## src/rtl/disp_pkg.sv

```systemverilog
// Shared constants, parameter defaults and the frame record for the display
// scan controller.
package disp_pkg;

   localparam int NUM_DIGITS    = 8;
   localparam int SCAN_W        = 3;
   localparam int HEX_W         = 32;

   localparam int DIV_W_DEF     = 16;
   localparam int BLANK_CYC_DEF = 4;
   localparam int BLINK_W_DEF   = 24;

   localparam logic [SCAN_W-1:0] LAST_DIGIT = SCAN_W'(NUM_DIGITS - 1);

   // One complete frame as seen by the downstream scan mux.
   typedef struct packed {
      logic [HEX_W-1:0]      hexs;
      logic [NUM_DIGITS-1:0] point;
      logic [NUM_DIGITS-1:0] les;
      logic [NUM_DIGITS-1:0] blink;
   } frame_t;

   // Points are active-low, so an idle frame has every point bit high.
   localparam frame_t FRAME_RST = '{
      hexs:  {HEX_W{1'b0}},
      point: {NUM_DIGITS{1'b1}},
      les:   {NUM_DIGITS{1'b0}},
      blink: {NUM_DIGITS{1'b0}}
   };

   function automatic logic [NUM_DIGITS-1:0] gate_les(input frame_t f,
                                                      input logic   blink_off);
      return f.les & ~(f.blink & {NUM_DIGITS{blink_off}});
   endfunction

endpackage

```

## src/rtl/disp_prescaler.sv

```systemverilog
// Digit-slot prescaler: counts enabled cycles and flags the last cycle of
// every slot.
module disp_prescaler
   import disp_pkg::*;
#(
   parameter int DIV_W = DIV_W_DEF
) (
   input  logic             clk,
   input  logic             rst_n,
   input  logic             en,
   output logic [DIV_W-1:0] div_cnt,
   output logic             tick
);

   logic [DIV_W-1:0] div_cnt_q;
   logic [DIV_W-1:0] div_cnt_d;

   // NOTE: every signal written in always_comb gets a default first, so no
   // path through the block can leave it unassigned and infer a latch.
   always_comb begin
      div_cnt_d = div_cnt_q;
      if (en) begin
         div_cnt_d = div_cnt_q + DIV_W'(1);
      end
   end

   // NOTE: sequential state uses non-blocking assignments so all flops
   // sample their inputs from the same pre-edge values.
   always_ff @(posedge clk or negedge rst_n) begin
      if (!rst_n) begin
         div_cnt_q <= '0;
      end else begin
         div_cnt_q <= div_cnt_d;
      end
   end

   assign div_cnt = div_cnt_q;
   assign tick    = en && (div_cnt_q == {DIV_W{1'b1}});

endmodule

```

## src/rtl/disp_scan_ctrl.sv

```systemverilog
// Eight-digit display scan controller: digit sequencing, slot blanking,
// tear-free double-buffered frame loading and per-digit blinking.
module disp_scan_ctrl
   import disp_pkg::*;
#(
   parameter int DIV_W     = DIV_W_DEF,
   parameter int BLANK_CYC = BLANK_CYC_DEF,
   parameter int BLINK_W   = BLINK_W_DEF
) (
   input  logic                  clk,
   input  logic                  rst_n,
   input  logic                  en,
   input  logic                  ld_valid,
   output logic                  ld_ready,
   input  logic [HEX_W-1:0]      hexs_in,
   input  logic [NUM_DIGITS-1:0] point_in,
   input  logic [NUM_DIGITS-1:0] les_in,
   input  logic [NUM_DIGITS-1:0] blink_in,
   output logic [SCAN_W-1:0]     Scan,
   output logic [HEX_W-1:0]      Hexs,
   output logic [NUM_DIGITS-1:0] point,
   output logic [NUM_DIGITS-1:0] LES,
   output logic                  blank,
   output logic                  frame_done
);

   logic [DIV_W-1:0]   div_cnt;
   logic               tick;
   logic               wrap;
   logic               ld_fire;

   logic [SCAN_W-1:0]  scan_q,        scan_d;
   logic               frame_done_q,  frame_done_d;
   logic               shadow_full_q, shadow_full_d;
   frame_t             shadow_q,      shadow_d;
   frame_t             disp_q,        disp_d;
   logic [BLINK_W-1:0] blink_cnt_q,   blink_cnt_d;

   disp_prescaler #(
      .DIV_W (DIV_W)
   ) u_prescaler (
      .clk     (clk),
      .rst_n   (rst_n),
      .en      (en),
      .div_cnt (div_cnt),
      .tick    (tick)
   );

   assign wrap    = tick && (scan_q == LAST_DIGIT);
   assign ld_fire = ld_valid && !shadow_full_q;

   always_comb begin
      scan_d        = scan_q;
      frame_done_d  = wrap;
      shadow_full_d = shadow_full_q;
      shadow_d      = shadow_q;
      disp_d        = disp_q;
      blink_cnt_d   = blink_cnt_q + BLINK_W'(1);

      if (tick) begin
         scan_d = scan_q + SCAN_W'(1);
      end

      // A load needs an empty shadow and a transfer needs a full one, so the
      // two can never coincide; data offered on a wrap waits a whole frame.
      if (wrap && shadow_full_q) begin
         disp_d        = shadow_q;
         shadow_full_d = 1'b0;
      end else if (ld_fire) begin
         shadow_d      = '{hexs: hexs_in, point: point_in,
                           les: les_in, blink: blink_in};
         shadow_full_d = 1'b1;
      end
   end

   always_ff @(posedge clk or negedge rst_n) begin
      if (!rst_n) begin
         scan_q        <= '0;
         frame_done_q  <= 1'b0;
         shadow_full_q <= 1'b0;
         disp_q        <= FRAME_RST;
         blink_cnt_q   <= '0;
      end else begin
         scan_q        <= scan_d;
         frame_done_q  <= frame_done_d;
         shadow_full_q <= shadow_full_d;
         disp_q        <= disp_d;
         blink_cnt_q   <= blink_cnt_d;
      end
   end

   // NOTE: the shadow payload is left without reset on purpose; it is only
   // ever read while shadow_full_q is set, and that flag is reset.
   always_ff @(posedge clk) begin
      shadow_q <= shadow_d;
   end

   assign ld_ready   = !shadow_full_q;
   assign Scan       = scan_q;
   assign Hexs       = disp_q.hexs;
   assign point      = disp_q.point;
   assign LES        = gate_les(disp_q, blink_cnt_q[BLINK_W-1]);
   assign blank      = !en || (div_cnt < DIV_W'(BLANK_CYC));
   assign frame_done = frame_done_q;

endmodule
```

## config.mk

```make
export PLATFORM = ihp-sg13g2
export DESIGN_NAME = disp_scan_ctrl
export DESIGN_NICKNAME = d
export VERILOG_FILES = /design/src/rtl/disp_pkg.sv /design/src/rtl/disp_prescaler.sv /design/src/rtl/disp_scan_ctrl.sv
export SDC_FILE = /design/constraint.sdc
export NUM_CORES = 1
export LEC_CHECK = 0
export BUFFER_PORTS_ARGS = -buffer_cell sg13g2_buf_4
export CAP_MARGIN = 20
export CORE_MARGIN = 22
export CORE_UTILIZATION = 60
export CTS_CLUSTER_DIAMETER = 120
export DETAILED_ROUTE_END_ITERATION = 16
export PLACE_DENSITY = 0.94
export SLEW_MARGIN = 20
export SYNTH_ARGS = -nofsm -noshare
export SYNTH_HDL_FRONTEND = slang
export SYNTH_SLANG_ARGS = --single-unit
```

## constraint.sdc

```tcl
create_clock -name clk -period 2.22 [get_ports clk]
set_input_delay 0.111 -clock clk [delete_from_list [all_inputs] [get_ports clk]]
set_output_delay 0.111 -clock clk [all_outputs]
set_load 0.01 [all_outputs]
```

== Yosys cells after proc, flatten, opt, wreduce, memory -nomap -nowiden ==
Index checks and enable logic that the tools add are counted.

* Muxes and demuxes: 2
* Eq/ne operators: 2
* Add/sub/neg operators: 3
* Bitwise operators: 4
* Magnitude comparators: 1
* Reductions and logical operators: 9

{| class="wikitable"
|+ Operators by type and width
! kind !! count
|-
| $add A24 B1 Y24 const B || 1
|-
| $add A16 B1 Y16 const B || 1
|-
| $and A8 B8 Y8 || 2
|-
| $eq A16 B16 Y1 const B || 1
|-
| $lt A16 B3 Y1 const B || 1
|-
| $not A8 Y8 || 1
|-
| $logic_and A1 B1 Y1 || 4
|-
| $add A3 B1 Y3 const B || 1
|-
| $eq A3 B3 Y1 const B || 1
|-
| $logic_not A1 Y1 || 2
|-
| $mux W1 || 2
|-
| $reduce_and A2 Y1 || 1
|-
| $reduce_bool A2 Y1 || 1
|-
| $logic_or A1 B1 Y1 || 1
|-
| $not A1 Y1 || 1
|}

* Output and inout port bits: 54
* Bits in registers: 157

== Longest topological paths before layout ==
Gate-level depths: netlist (run 1).

* Depth in word-level cells: 6
* Depth in mapped cells: 8
* Depth with buffers taken out: 4

== By module ==
From an unflattened synthesis (run 1), not the netlist that was laid out.

* Cell total of the unflattened synthesis: 470
* Area total of the unflattened synthesis: 11,565.0 sq um

{| class="wikitable"
|+ Modules (own cells, without submodules)
! module !! instances !! sequential area each (sq um) !! cells an instance !! area an instance (sq um)
|-
| disp_scan_ctrl || 1 || 6,907.4 || 415 || 10,313.0
|-
| disp_prescaler || 1 || 783.8 || 55 || 1,251.9
|}

== Least setup slack after synthesis (run 1) ==
No wires, ideal clock.

* Kind: register to register
* From: reg u_prescaler.div_cnt_q[0], in the netlist u_prescaler.div_cnt[0]
* To: reg disp_q[4] (netlist bit)
* Clock period less this slack: 1.362 ns
* Cell stages (with the launch flop): 9
* Data arrival time: 1.244 ns
* Data required time: 2.102 ns
* Setup time: 0.118 ns
* Path buffers: 4
* Path slack: 0.858 ns
* Path through: dfrbpq_1 nand4_1 buf_2 nor4_2 nand4_1 buf_4 buf_16 buf_16 mux2_1

* Longest elaborated chain between the ends: 4

{| class="wikitable"
|+ RTL lines
! item !! line !! text
|-
| start, declared || disp_prescaler.sv:15 || <nowiki>logic [DIV_W-1:0] div_cnt_q;</nowiki>
|-
| start signal, assigned || disp_prescaler.sv:33 || <nowiki>div_cnt_q <= div_cnt_d;</nowiki>
|-
| $eq A16 B16 Y1 || disp_prescaler.sv:38 || <nowiki>assign tick = en && (div_cnt_q == {DIV_W{1'b1}});</nowiki>
|-
| $logic_and A1 B1 Y1 || disp_prescaler.sv:38 ||
|-
| $logic_and A1 B1 Y1 || disp_scan_ctrl.sv:49 || <nowiki>assign wrap = tick && (scan_q == LAST_DIGIT);</nowiki>
|-
| $logic_and A1 B1 Y1 || disp_scan_ctrl.sv:66 || <nowiki>if (wrap && shadow_full_q) begin</nowiki>
|-
| end signal, assigned || disp_scan_ctrl.sv:87 || <nowiki>disp_q <= disp_d;</nowiki>
|-
| end, declared || disp_scan_ctrl.sv:36 || <nowiki>frame_t disp_q, disp_d;</nowiki>
|}

Every way passes these cells.
A chain may end at the register's enable or synchronous reset.

== Worst setup path after layout (run 1) ==
* From: reg u_prescaler.div_cnt_q[0], in the netlist u_prescaler.div_cnt[0]
* To: reg disp_q[10] (netlist bit)

Same word-level chain as after synthesis.

==> impl_metrics.yaml, run 1 <==
finish:
  layout.cells.non_filler: 749
  num_antenna_cells: 0
  multi_input_area_sq_um: 3350
  nNetsFinal: 808
  seq_area_sq_um: 7690
  area_delta_synth_final_pct: 35.6
  fillers: 403
  drive_above_1_share_pct: 22.2
worst_setup_path:
  reg2reg_slack_ns: 0.31
  worstSetupEndpointType: "flip-flop"
  path_class: "reg -> reg"
  r2r-start: "u_prescaler.div_cnt[0]"
  crit_path_max_fanout: 8
  cp.arrival_ns: 2.15
  critPathRequiredTime_ns: 2.46
  critPathLaunchType: "flip-flop"
  r2r-end: "disp_q[10]"
  ff2ff_path_depth: 6
floorplan:
  rows: 36
  fp.dieW_um: 184
  io_pins: 114
  taps: 0
  dieHeight_um: 184
  dieArea_sq_um: 34000
  core_sq_um: 19100
  start_util_pct: 62.0
grt:
  overflow: 0
  metal4_usage_pct: 2.08
  globalRoute.busiestLayer: "Metal2"
  grt_usage_pct: 12.4
  grt_max_degree: 17
  metal3_usage_pct: 16.2
  grt_pass1_vias: 5330
  grt_pass1_wl_um: 45200
  metal2_usage_pct: 33.6
  antenna_found_initial: 0
sta:
  fin_crit_ns: 1.91
  hold_viol_final: 0
  relSlewSlack_pct: 84.1
  whs_ns: 0.0278
  finalSetupTns_ns: 0
  fmax_mhz: 524
  worstMarginPinSlew_ns: 0.399
  finalSetupViolCount: 0
  drv_slew: 0
  finClkSkew_ns: 0.0213
  fin_ws_ns: 0.310
  rsz0062_at_grt: "false"
  period_share_pct: 86.0
  drv_fanout: 1
status:
  outcome: "finished, violations left"
  failed_checks: "fanout limit"
clock_network:
  clockRootBuffer: "buf_8"
  postCtsSetupRepairBufs: 0
  numCtsBuffers: 49
  cts.clk_slew.worst_paths_ns: 0.03
  tritoncts: "built"
  ctsHtreeMaxLevel: 5
  cts_resized: 0
  clock-sinks: 157
  cts.path.max_buffers: 3
  clock_latency_ns: 0.38
routing:
  wl_per_cell_um: 41.2
  drc: 0
  ant_nets: 0
  drtPass1Iterations: 4
  drt-initial-drc-count: 523
  routed_wl_um: 30900
  via_count: 5119
  viasPerCell: 6.83
synthesis:
  yosysTopAreaCell: "dfrbpq_1"
  syn_inst: 488
  ys_seq_area_share_pct: 65.0
  ys_warn_count: 1
  synth_top_area_share_pct: 65.0
  syn_avg_cell_area_sq_um: 24.2
  netlist_top_cells_area: "dfrbpq_1 65%, mux2_1 16%, xnor2_1 3.9%"
  syn_area_sq_um: 11800
  ys_ff_latch: 157
  yosysUniqueCellTypes: 25
hold_path:
  hold_path_startpoint: "ld_valid"
  min_path_cells: 3
  hp-class: "in -> reg"
  holdPathEnd: "shadow_full_q"
placement:
  gp_congestion: 0.556
  post-dp-hpwl_um: 16200
  io_buffers: 113
  place_ws_ns: 0.497
  dp_cells: 639
power:
  comb_power_share_pct: 4.4
  p_int_uw: 6370
  leakagePower_uw: 0.391
  p_clk_share_pct: 41.3
  cellPowerDensity_nw_per_um2: 476
  sw_frac_of_total_pct: 16.5
  p_total_uw: 7640
  p_seq_share_pct: 54.3
  p_sw_uw: 1260
  vdd_drop_max_mv: 3.54
run:
  max_cap_violations: 0
[sequential cells by signal, indices dropped and copies added (netlist names)]
name / flops
frame_done: 1
Hexs: 32
disp_q: 16
point: 8
Scan: 3
shadow_q: 56
shadow_full_q: 1
blink_cnt_q: 24
u_prescaler.div_cnt: 16
[timing repair]
action / 4_1_cts / 5_1_grt
endpoints found under the hold margin: 61 / 0
hold buffers: 58 / 0
endpoints found under the setup margin: 0 / 0
[cell usage in the layout (no fill, tap or decap), drive strengths merged, types with 10 or more instances in the layout]
master / n
dfrbpq: 157
mux2: 104
xnor2: 32
nand4: 10
nand3: 15
tiehi: 56
dlygate4sd3: 58
inv: 34
xor2: 10
buf: 205
nand2: 23
[how the worst max path moves through the flow]
| stage | startpoint | endpoint | slack (ns) | depth (start not counted) |
|---|---|---|---|---|
| finish | u_prescaler.div_cnt[0] | disp_q[10] | 0.31 | 6 |
| global route | u_prescaler.div_cnt[0] | disp_q[10] | 0.19 | 6 |
| CTS | u_prescaler.div_cnt[0] | Hexs[26] | 0.42 | 6 |
| detailed placement | u_prescaler.div_cnt[0] | Hexs[22] | 0.50 | 6 |
| global placement | u_prescaler.div_cnt[0] | Hexs[25] | 0.59 | 6 |
| floorplan | u_prescaler.div_cnt[0] | disp_q[4] | 0.86 | 8 |
[layer usage]
layer   wire length, um  part of all wire, %  vias up
Metal4             2440                  7.9        7
Metal3            11600                   38      293
Metal1                -                    -     2197
Metal2            16800                   54     2622
Metal5               50                 0.16        -
[metrics by stage]
stage	util [%]	cell area, sq um
final	84.1	16000
after CTS	84.1	16000
after global placement	71.2	13600
after global routing	84.1	16000
after floorplan	-	12200
after detailed placement	71.2	13600
[critical path, cell delays in order, from the launching register on]
cell and delay [ns]:
dfrbpq_1 0.22, nand4_1 0.36, nor4_2 0.28, nand4_1 0.29, buf_1 0.19, buf_1 0.22
mux2_1 0.20
[power by group through the flow]
stage / registers [uW] / clock network (uW) / logic [uW]
6_report: 4140 / 3160 / 335
5_1_grt: 4150 / 3270 / 358
4_1_cts: 4130 / 3090 / 311
3_5_place_dp: 4150 / 0 / 235
3_3_place_gp: 4140 / 0 / 219
2_1_floorplan: 4130 / 0 / 124
[final cells by class]
cell class / instances / area share, %
clock buffer: 49 / 9.37
clock inverter: 3 / 0.102
inverter: 31 / 1.05
multi-input combinational: 239 / 20.9
sequential: 157 / 47.9
tie: 56 / 2.53
timing repair buffer: 214 / 18.1
[synth_stat cells]
cell type / count
nor4_1: 4
dfrbpq_1: 157
or2_1: 1
a21oi_1: 8
inv_1: 31
or3_1: 1
nand2_1: 23
nand4_1: 10
tiehi: 1
xor2_1: 10
buf_16: 4
nand3_1: 15
and2_1: 5
xnor2_1: 32
nor3_1: 4
and3_1: 1
o21ai_1: 8
nor4_2: 2
buf_1: 52
nor2b_1: 2
and4_1: 2
buf_2: 1
mux2_1: 104
buf_4: 3
nor2_1: 7
[kinds of logic after synthesis]
family                 share of synthesized area, %
XOR/XNOR                                       5.15
other                                        0.0613
buffers and inverters                          6.59
flip-flops                                     65.0
multiplexers                                   15.9
AO/OA/AOI/OAI                                  1.23
AND/OR/NAND/NOR                                6.03
No activity file was read; power rests on OpenSTA's default activity.
==> run 2, diff against run 1 <==
--- a/config.mk
+++ b/config.mk
@@ -5,6 +5,7 @@
 export SDC_FILE = /design/constraint.sdc
 export NUM_CORES = 1
 export LEC_CHECK = 0
+export ABC_AREA = 1
 export BUFFER_PORTS_ARGS = -buffer_cell sg13g2_buf_4
 export CAP_MARGIN = 20
 export CORE_MARGIN = 22
@@ -12,6 +13,7 @@
 export CTS_CLUSTER_DIAMETER = 120
 export DETAILED_ROUTE_END_ITERATION = 16
 export PLACE_DENSITY = 0.94
+export SETUP_SLACK_MARGIN = 0.05
 export SLEW_MARGIN = 20
 export SYNTH_ARGS = -nofsm -noshare
 export SYNTH_HDL_FRONTEND = slang
==> impl_metrics.yaml, run 2 <==
status:
  outcome: "finished, violations left"
  failed_checks: "fanout limit"
synthesis:
  syn_area_sq_um: 12300
  syn_avg_cell_area_sq_um: 19.4
  netlist_top_cells_area: "dfrbpq_1 62%, nand2_1 7.2%, mux2_1 7.1%"
  ys_warn_count: 1
  syn_inst: 634
  synth_commonest_cells: "157 x dfrbpq_1, 123 x nand2_1, 63 x buf_1"
  yosysUniqueCellTypes: 26
  yosysMostFrequentCell: "dfrbpq_1"
  synth_top_flop_cell: "dfrbpq_1"
  yosysTopAreaCell: "dfrbpq_1"
  synth_top_area_share_pct: 62.4
  ys_ff_latch: 157
  ys_seq_area_share_pct: 62.4
clock_network:
  cts.path.max_buffers: 3
  ctsHtreeMaxLevel: 5
  clock-sinks: 157
  clock_latency_ns: 0.38
  cts.clk_slew.worst_paths_ns: 0.03
  numCtsBuffers: 49
  clockRootBuffer: "buf_8"
  tritoncts: "built"
worst_setup_path:
  path_class: "reg -> reg"
  critPathLaunchType: "flip-flop"
  critical-path-slowest-cell: "dfrbpq_1"
  crit_chain: "nand2_2 -> nor2b_2 -> nand2_2 -> nor2_2 -> nand2_2 -> nor2_2 -> nand2_2 -> nor2b_2 -> nand3_1 -> nor2b_2 -> nand3_1 -> buf_1 -> buf_4 -> buf_1 -> nand2_1 -> nand2_1"
  critPathRequiredTime_ns: 2.46
  worstSetupEndpointType: "flip-flop"
  crit_path_max_fanout: 8
  path_delay_family: "simple AND/OR/NAND/NOR gates"
  cpPeakStageDelay_ns: 0.22
  cp.arrival_ns: 2.34
  reg2reg_slack_ns: 0.12
  worst-path-buf-inv: 3
  worst_path_most_repeated_cell: "nand2_2"
floorplan:
  start_util_pct: 61.6
  dieArea_sq_um: 35100
  taps: 0
  dieHeight_um: 187
  fp.dieW_um: 187
  io_pins: 114
  core_sq_um: 20000
  rows: 37
routing:
  ant_nets: 0
  wl_per_cell_um: 33.0
  via_count: 5768
  viasPerCell: 6.35
  routed_wl_um: 30000
  drtPass1Iterations: 5
  drc: 0
  drt-initial-drc-count: 554
sta:
  rsz0062_at_grt: "false"
  finClkSkew_ns: 0.0130
  worstMarginPinSlew_ns: 0.315
  hold_viol_final: 0
  relSlewSlack_pct: 87.5
  finalSetupViolCount: 0
  finalSetupTns_ns: 0
  drv_slew: 0
  fin_ws_ns: 0.122
  drv_fanout: 1
  fin_crit_ns: 2.10
  whs_ns: 0.280
  period_share_pct: 94.5
  fmax_mhz: 477
power:
  p_clk_share_pct: 41.6
  p_total_uw: 7590
  comb_power_share_pct: 4.4
  leakagePower_uw: 0.383
  p_int_uw: 6350
  cellPowerDensity_nw_per_um2: 452
  sw_frac_of_total_pct: 16.3
  p_sw_uw: 1240
  p_seq_share_pct: 54.0
  vdd_drop_max_mv: 4.27
grt:
  grt_pass1_wl_um: 45500
  antenna_found_initial: 0
  overflow: 0
  grt_usage_pct: 11.5
  grt_max_degree: 17
  grt_pass1_vias: 5890
placement:
  place_ws_ns: 0.0942
  io_buffers: 113
  post-dp-hpwl_um: 17400
  dp_cells: 791
  gp_congestion: 0.556
run:
  max_cap_violations: 0
finish:
  top_register: "shadow_q"
  num_antenna_cells: 0
  final_cell_mix: "157 x dfrbpq_1, 123 x nand2_1, 115 x buf_4"
  drive_above_1_share_pct: 21.6
  final_common_cell: "dfrbpq_1"
  layout.cells.non_filler: 908
  area_delta_synth_final_pct: 36.3
  fillers: 557
  nNetsFinal: 967
  largest_reg_flops: 56
hold_path:
  hp-class: "reg -> reg"
## run 2: cell types whose count changed after synthesis, sizes merged, moves of 7 or more
cell   change
buf       +15
nor2      +15
nand4     +51
inv       +19
nand3      -7
a21oi     +12
nand2    +108
nor2b      +8
mux2      -56
xnor2     -11
## run 2: kinds of logic after synthesis
family          count (synthesis)  share of synthesized area [%]
flops                         157                           62.4
compound gates                 24                           1.78
buf+inv                       125                           7.07
mux                            48                           7.07
other cells                     1                         0.0589
xor+xnor                       34                           4.01
simple gates                  245                           17.6
## run 2: area by class of cell
| type | instances | area, sq um | share of cell area [%] |
|---|---|---|---|
| clock buffer | 49 | 1500 | 8.96 |
| clock inverter | 3 | 16.3 | 0.0973 |
| inverter | 50 | 272 | 1.62 |
| multi-input combinational | 351 | 3750 | 22.4 |
| sequential | 157 | 7690 | 45.8 |
| tie | 56 | 406 | 2.42 |
| timing repair buffer | 242 | 3140 | 18.7 |
## run 2: worst paths after layout
kind | start | end | cells after the start
worst max-delay path | u_prescaler.div_cnt[0] | Hexs[20] | 16
worst min-delay path | blink_cnt_q[22] | blink_cnt_q[22] | 1
worst max register to register | u_prescaler.div_cnt[0] | Hexs[20] | 16
worst min register to register | blink_cnt_q[22] | blink_cnt_q[22] | 1
max in group asynchronous | rst_n | Hexs[3] | 5
min in group asynchronous | rst_n | u_prescaler.div_cnt[0] | 2
## run 2: metrics by stage
step	util, %	area [sq um]
floorplan	-	12700
global placement	71.1	14200
detailed placement	71.1	14200
CTS	83.6	16700
global route	83.9	16800
finish	83.9	16800
## run 2: power groups by stage
stage / clock (uW) / combinational [uW] / sequential [uW]
floorplan: 0 / 134 / 4100
global placement: 0 / 236 / 4110
detailed placement: 0 / 249 / 4120
CTS: 3110 / 318 / 4100
global route: 3280 / 357 / 4110
finish: 3160 / 332 / 4100
## run 2: metal layers
layer | global-route usage [%] | wire length [um]
Metal3 | 15.2 | 11200
Metal4 | 1.01 | 2450
Metal5 | 0 | 2
Metal2 | 31.8 | 16300
## run 2: worst reg2reg max path: stages (launching register included)
cell	delay (ns)
dfrbpq_1	0.22
nand2_2	0.09
nor2b_2	0.09
nand2_2	0.08
nor2_2	0.12
nand2_2	0.09
nor2_2	0.10
nand2_2	0.08
nor2b_2	0.06
nand3_1	0.17
nor2b_2	0.15
nand3_1	0.20
buf_1	0.12
buf_4	0.11
buf_1	0.15
nand2_1	0.07
nand2_1	0.08
## run 2: repair_timing
action,4_1_cts,5_1_grt
pin swaps,1,2
hold buffers,59,0
gates cloned,0,0
endpoints found under the hold margin,64,0
setup endpoints to repair,3,46
setup buffers,1,5
gates resized for setup,0,9
==> run 3, diff against run 2 <==
--- a/config.mk
+++ b/config.mk
@@ -8,8 +8,10 @@
 export ABC_AREA = 1
 export BUFFER_PORTS_ARGS = -buffer_cell sg13g2_buf_4
 export CAP_MARGIN = 20
+export CELL_PAD_IN_SITES_DETAIL_PLACEMENT = 1
+export CELL_PAD_IN_SITES_GLOBAL_PLACEMENT = 2
 export CORE_MARGIN = 22
-export CORE_UTILIZATION = 60
+export CORE_UTILIZATION = 42
 export CTS_CLUSTER_DIAMETER = 120
 export DETAILED_ROUTE_END_ITERATION = 16
 export PLACE_DENSITY = 0.94
==> impl_metrics.yaml, run 3 (same netlist as run 2, synthesis figures left out) <==
hold_path:
  holdPathEnd: "blink_cnt_q[20]"
  hp-class: "reg -> reg"
  min_path_cells: 1
  hold_path_startpoint: "blink_cnt_q[20]"
worst_setup_path:
  reg2reg_slack_ns: 0.26
  r2r-end: "Hexs[14]"
  path_class: "reg -> reg"
  crit_path_max_fanout: 8
  worstSetupEndpointType: "flip-flop"
  r2r-start: "u_prescaler.div_cnt[0]"
  startpoint: "u_prescaler.div_cnt[0]"
  ff2ff_path_depth: 15
  critPathRequiredTime_ns: 2.47
  cp.arrival_ns: 2.20
  critPathLaunchType: "flip-flop"
run:
  max_cap_violations: 0
sta:
  finalSetupViolCount: 0
  hold_viol_final: 0
  drv_slew: 0
  rsz0062_at_grt: "false"
  fmax_mhz: 511
  worstMarginPinSlew_ns: 0.326
  relSlewSlack_pct: 87.0
  fin_crit_ns: 1.96
  drv_fanout: 1
  period_share_pct: 88.1
  finClkSkew_ns: 0.00635
  finalSetupTns_ns: 0
routing:
  ant_nets: 0
  drt-initial-drc-count: 212
  wl_per_cell_um: 29.4
  drtPass1Iterations: 6
  viasPerCell: 5.60
  routed_wl_um: 26600
  via_count: 5066
  drc: 0
finish:
  top_register: "shadow_q"
  final_common_cell: "dfrbpq_1"
  drive_above_1_share_pct: 21.0
  area_delta_synth_final_pct: 35.9
  nNetsFinal: 963
  final_cell_mix: "157 x dfrbpq_1, 123 x nand2_1, 113 x buf_4"
  num_antenna_cells: 0
  largest_reg_flops: 56
  design_area_sq_um: 16700
clock_network:
  clock_latency_ns: 0.37
  cts.clk_slew.worst_paths_ns: 0.03
  clock-sinks: 157
  numCtsBuffers: 49
  cts.path.max_buffers: 3
  postCtsSetupRepairBufs: 0
  tritoncts: "built"
  clockRootBuffer: "buf_8"
  ctsHtreeMaxLevel: 5
floorplan:
  rows: 45
  core_sq_um: 29100
  start_util_pct: 42.4
  dieHeight_um: 215
  taps: 0
  fp.dieW_um: 215
  io_pins: 114
  dieArea_sq_um: 46300
status:
  failed_checks: "fanout limit"
  outcome: "finished, violations left"
placement:
  gp_congestion: 0.539
  post-dp-hpwl_um: 18800
  io_buffers: 113
  placed_area_sq_um: 14200
power:
  cellPowerDensity_nw_per_um2: 449
  vdd_drop_max_mv: 14.2
  leakagePower_uw: 0.827
grt:
  grt_max_degree: 17
  grt_usage_pct: 7.97
  grt_pass1_vias: 5650
  antenna_found_initial: 0
  overflow: 0
  grt_pass1_wl_um: 41400
==> run 3: per-stage QoR <==
stage	std cells	util, %	hold WS, ns	power (uW)	setup slack (ns)
finish	904	57.6	0.279	7520	0.264
global route	904	57.6	0.273	7720	0.0762
CTS	904	57.6	0.276	7530	0.238
detailed placement	793	49.0	0.271	4380	0.259
global placement	793	49.0	0.268	4350	0.417
floorplan	689	-	0.184	4230	0.689
==> run 3: power breakdown <==
group | internal (uW) | total, uW | switching (uW)
logic | 193 | 329 | 136
clock network | 2140 | 3100 | 959
registers | 4010 | 4090 | 79.9
==> run 3: critical path, stage by stage, from the launching register on <==
cell      delay, ns
dfrbpq_1       0.22
nand2_2        0.09
nor2b_2        0.08
nand2_2        0.08
nor2_2         0.12
nand2_2        0.09
nor2_2         0.08
nand2_2        0.07
nor2b_2        0.07
nand3_1        0.14
nor2b_1        0.13
buf_1          0.16
buf_2          0.14
buf_1          0.17
nand4_1        0.14
nand2_1        0.07
==> run 3: how the worst max path moves through the flow <==
stage | end | slack [ns] | cells after the start
after global routing | Hexs[14] | 0.08 | 15
after detailed placement | disp_q[11] | 0.26 | 15
after floorplan | blink_cnt_q[23] | 0.69 | 10
final | Hexs[14] | 0.26 | 15
after CTS | disp_q[11] | 0.24 | 15
after global placement | shadow_full_q | 0.42 | 14
==> run 3: final cells by class <==
cell class | instances | area [sq um]
Multi-Input combinational cell | 351 | 3750
Tie cell | 56 | 406
Clock inverter | 3 | 16.3
Sequential cell | 157 | 7690
Timing Repair Buffer | 238 | 3100
Fill cell | 1742 | 12300
Clock buffer | 49 | 1500
Inverter | 50 | 272
==> run 3: routing by layer <==
layer | routed length, um | track usage (%)
Metal4 | 343 | 0.0293
Metal2 | 16000 | 22.1
Metal5 | 0 | 0
Metal3 | 10300 | 11.1
==> run 3: what timing repair did <==
action / 4_1_cts / 5_1_grt
hold buffers: 59 / 0
setup endpoints to repair: 0 / 2
hold endpoints to repair: 62 / 0
resized for setup: 0 / 1
